File: src/rtl/sosanh_cmp.sv
// rtl/sosanh_cmp.sv - registered MSB-first magnitude comparator with greater/equal/less flags
module sosanh_cmp #(
    parameter int WIDTH  = 4,
    parameter bit SIGNED = 1'b0
) (
    input  logic             clk,
    input  logic             rst,
    input  logic             in_valid,
    input  logic [WIDTH-1:0] a,
    input  logic [WIDTH-1:0] b,
    output logic             out_valid,
    output logic             x,
    output logic             y,
    output logic             z
);

    logic [WIDTH-1:0] a_k;
    logic [WIDTH-1:0] b_k;
    logic             found;
    logic             a_gt;

    // Flipping both MSBs maps two's-complement ordering onto unsigned ordering.
    always_comb begin
        a_k = a;
        b_k = b;
        a_k[WIDTH-1] = a[WIDTH-1] ^ SIGNED;
        b_k[WIDTH-1] = b[WIDTH-1] ^ SIGNED;
    end

    // The first differing bit from the top decides; that bit of A set means A > B.
    always_comb begin
        found = 1'b0;
        a_gt  = 1'b0;
        for (int i = WIDTH - 1; i >= 0; i--) begin
            if (!found && (a_k[i] != b_k[i])) begin
                found = 1'b1;
                a_gt  = a_k[i];
            end
        end
    end

    always_ff @(posedge clk or posedge rst) begin
        if (rst) begin
            out_valid <= 1'b0;
            x         <= 1'b0;
            y         <= 1'b0;
            z         <= 1'b0;
        end else begin
            out_valid <= in_valid;
            if (in_valid) begin
                x <= found && a_gt;
                y <= !found;
                z <= found && !a_gt;
            end
        end
    end

endmodule

File: config.mk
export PLATFORM = ihp-sg13g2
export DESIGN_NAME = sosanh_cmp
export DESIGN_NICKNAME = d
export VERILOG_FILES = /design/src/rtl/sosanh_cmp.sv
export SDC_FILE = /design/constraint.sdc
export NUM_CORES = 1
export LEC_CHECK = 0
export BUFFER_PORTS_ARGS = -buffer_cell sg13g2_buf_1
export CAP_MARGIN = 15
export CORE_AREA = 17 17 80 83
export CTS_CLUSTER_SIZE = 4
export DETAILED_ROUTE_END_ITERATION = 10
export DIE_AREA = 0 0 97 100
export HOLD_SLACK_MARGIN = 0.03
export SKIP_CTS_REPAIR_TIMING = 1
export SYNTH_ARGS = -nofsm -noshare
export SYNTH_HDL_FRONTEND = slang
export SYNTH_SLANG_ARGS = --single-unit
File: constraint.sdc
create_clock -name clk -period 0.8 [get_ports clk]
set_input_delay 0.04 -clock clk [delete_from_list [all_inputs] [get_ports clk]]
set_output_delay 0.04 -clock clk [all_outputs]
set_load 0.005 [all_outputs]
# == Yosys cells after proc, flatten, opt, wreduce, memory -nomap -nowiden ==
# Index checks and enable logic that the tools add are counted.
# word_totals
ff_bits,4
input_bits,11
output_inout_bits,4
elab_cells,26
# classes
n_eq_ne,4
muxes,8
reduce_logical,10
# op_table
op,n
$mux 1,8
$logic_and 1x1->1,5
$logic_not 1->1,5
$ne 1x1->1,4

# == Logic depth before layout (Yosys ltp) ==
# logic_depth
depth_word,13
mapped_depth,4
ltp_nobuf,4

# == Worst setup path before layout ==
# OpenSTA, ideal clock, no wires.
# synth_path
path_type,input -> register
from,input a[1]
to,register y
setup_ns,0.126
t_arrival_ns,0.411
required_time_ns,0.674
slack_ns,0.263
path_stages,4
n_path_buf,0
cell_sequence,nor2b_2 -> nor4_2 -> nand4_1 -> o21ai_1
# synth_between
elab_chain_cells,7
# synth_lines
item,line_no,rtl
from (decl),9,"input logic [WIDTH-1:0] a,"
$ne 1x1->1 *,35,if (!found && (a_k[i] != b_k[i])) begin
$logic_and 1x1->1 *,35,
$mux 1 *,35,
$logic_not 1->1,35,
$logic_and 1x1->1,35,
$mux 1 *,35,
$logic_not 1->1 *,52,y <= !found;
to (signal assigned),52,
to (decl),13,"output logic y,"
# Mark *: on every way between the ends. The rest lies on a longest branch, timed or not.
# A chain may end at the register's enable or synchronous reset.

==> results.txt <==
- The flow ran to the end, and the final reports show no timing, DRC or antenna violations.
- Synthesis inferred 4 register bits.
- For this run, the number of Yosys warnings is 1.
* Total number of tap cells: 0
- Core region area: 3770 µm²
* Total grt overflow: 0
* Area of the mapped netlist: approximately 470 µm²
- The number of global-route vias before repair came to 237.
- The die is 97 µm wide.
- CTS tree: done
* Final cycle utilization of the critical path: 71.6%
* Area contributors post-synth: sg13g2_dfrbpq_1 42%, sg13g2_nand2b_1 7.8%, sg13g2_nand3_1 7.8%, sg13g2_nor2b_1 7.8%, sg13g2_o21ai_1 7.8%
- Number of remaining DRC errors: 0
- In the post-route analysis, the smallest setup slack over all paths is 0.227 ns.
* Ratio of total power to cell area: 840 nW/µm²
- After detailed routing, the number of vias per cell comes to 5.06.
- Post-route minimum period: between 0.5 and 0.6 ns
- The worst setup path is launched from a flop.
- Setup repair after global routing left no endpoint under its margin.
* Clock transition at the registers of the reported paths: 0.03 ns
* CP required: 0.80 ns
* Busiest metal layer after global routing: Metal2
* Area growth from synthesis to layout: 27.5%
- Commonest cells post-synth: 4 x sg13g2_dfrbpq_1, 4 x sg13g2_nand2b_1, 4 x sg13g2_nand3_1, 4 x sg13g2_nor2b_1, 4 x sg13g2_o21ai_1
- At the pin with the least slew margin, the transition time is about 0.12 ns.
- Signal arrival time at the worst endpoint: 0.57 ns
- After detailed routing, the total wire length is 1060 µm.
- Total clock sinks: 4
- Max Freq: ~1.7 GHz
- Placer's final routability congestion estimate: 0.502
- The floorplan step set the die height to 100 µm.
* Max-fanout violation count: 0
* Number of buffers added by the clock tree synthesis step: 3
- In this run the core area contains 16 standard-cell rows.
- Root buffer cell: sg13g2_buf_2
- Accumulated negative setup slack: 0 ns
- Worst setup path category: reg -> reg
- In the global route stage, Metal4 resource usage came out at 0%.
* Worst vdd rail ir drop: 1.02 mV
* I/O Pins: 15
- Static Leakage: 0.198 µW
* Slowest cell on the critical path: sg13g2_dfrbpq_1
* Count of input and output buffers: 14
- Sequential fraction of the synthesis area: a little over two fifths
* Setup-failing EPs final: 0
- Distinct cell type count of the synthesized netlist: 13
- Crit-path most repeated cell: sg13g2_o21ai_1
* Area of the die: 9700 µm²
- First-iteration detailed-routing DRC count: 27
- Summed over its instances, the top area cell type makes up 41.9% of the synthesized netlist area.
* Detailed-placement wirelength estimate: 922 µm
* Maximum buffer depth of the clock tree: 2
- Avg Synthesized Cell Area: approximately 15 µm²
- For this block, the via count after detailed routing is ~240.
* Number of antenna-violating nets in the routed design: 0
- Total GRT Usage: 1.72%
- After detailed routing, the average wire length per cell comes to 22.1 µm.
* Max-cap violations: 0
* Final Max Slew Viols: 0
* Share of post-route cells with drive strength above 1: 10.4%
* Slowest Stage Delay on Critical Path: 0.19 ns
* GR Layer Usage Metal3: 2.70%
- The largest total area in the synthesized netlist belongs to sg13g2_dfrbpq_1.
* Number of nets at the end of the flow: 61
- Before CTS, the worst setup slack after placement is 0.126 ns.
- The number of nets handed over by synthesis was 42.
* CP endpoint kind: flop
- The path class of the tightest hold or removal check is in -> reg.
* Largest net degree at the start of global routing: 8
- The number of antenna violations at the first check in global routing is 0.
- Counting every instance in the synthesized netlist gives 31.
* Starting density of the core: 12.4%
- Post-Route Skew: 0 ns
- 0 antenna diodes ended up in the layout.
- The critical path goes through or2_1, o21ai_1, o21ai_1.
* Leading register cell type out of synthesis: sg13g2_dfrbpq_1
- The first global-routing pass estimated 1530 µm of wire.
* GR Metal2 Demand/Resource: approximately 4.4%
* Tightest slew margin relative to the limit: 95.4%
- Clock latency on the worst-skew pair, taken at its later pin, is 0.13 ns.
- Peak fanout along the critical path: 2
- Final cell utilization of the core: about 16%
* DR pass1 iterations: 2
- Count of endpoints failing hold in the final timing report: 0
- Hold timing on the final database bottoms out at a slack of 0.0615 ns.
* Number of levels the H-tree was split into: 1
==> where the power goes <==
part | internal [µW] | total (µW) | switching, µW
Sequential | 291 | 298 | 6.88
Clock | 73.0 | 122 | 48.3
Combinational | 41.1 | 82.2 | 41.1
==> critical path, delay by kind of cell, from the launching register on <==
kind	cells	cell delay, ns
flip-flops	1	0.19
AO/OA/AOI/OAI	2	0.16
AND/OR/NAND/NOR	1	0.09
==> layout by cell type, fill, tap and decap left out, drive strengths merged <==
cell type / n
nand3b: 2
nand3: 4
inv: 2
xnor2: 2
nor2b: 5
dfrbpq: 4
or2: 1
nand2b: 4
nor2: 1
buf: 17
nor4: 1
o21ai: 4
nand4: 1
==> final cells by class <==
cell class	count	area, µm²
fill	286	3180
multi-input combinational	25	261
sequential	4	196
timing repair buffer	14	102
clock buffer	3	27.2
inverter	2	10.9
==> registers in the layout, summed over array words and instances, names as in the netlist <==
signal	flops
x	1
out_valid	1
z	1
y	1
==> path summary, 6_finish.rpt <==
kind,from,to,slack [ns],cells past startpoint
worst max-delay path,x,x,0.23,3
worst min-delay path,in_valid,out_valid,0.06,1
worst max register to register,x,x,0.23,3
worst min register to register,y,y,0.31,2
max in group asynchronous,rst,z,0.61,2
min in group asynchronous,rst,x,0.17,2
==> cells by family after synthesis <==
logic type / count (synthesis) / synth area share [%]
simple gates: 19 / 41.9
compound gates: 4 / 7.75
flops: 4 / 41.9
xor+xnor: 2 / 6.20
buf+inv: 2 / 2.33
==> stage by stage <==
stage / total power, µW / area (µm²) / cells
global route: 532 / 597 / 48
global placement: 381 / 570 / 45
detailed placement: 383 / 570 / 45
floorplan: 344 / 468 / 31
CTS: 505 / 597 / 48
finish: 502 / 597 / 48
==> layer usage <==
layer / part of all wire [%] / up-vias / wire (µm)
Metal5: 0 / - / 0
Metal4: 0.47 / 0 / 5
Metal3: 48 / 4 / 514
Metal2: 51 / 96 / 541
Metal1: - / 143 / -
No activity file was read; power rests on OpenSTA's default activity.
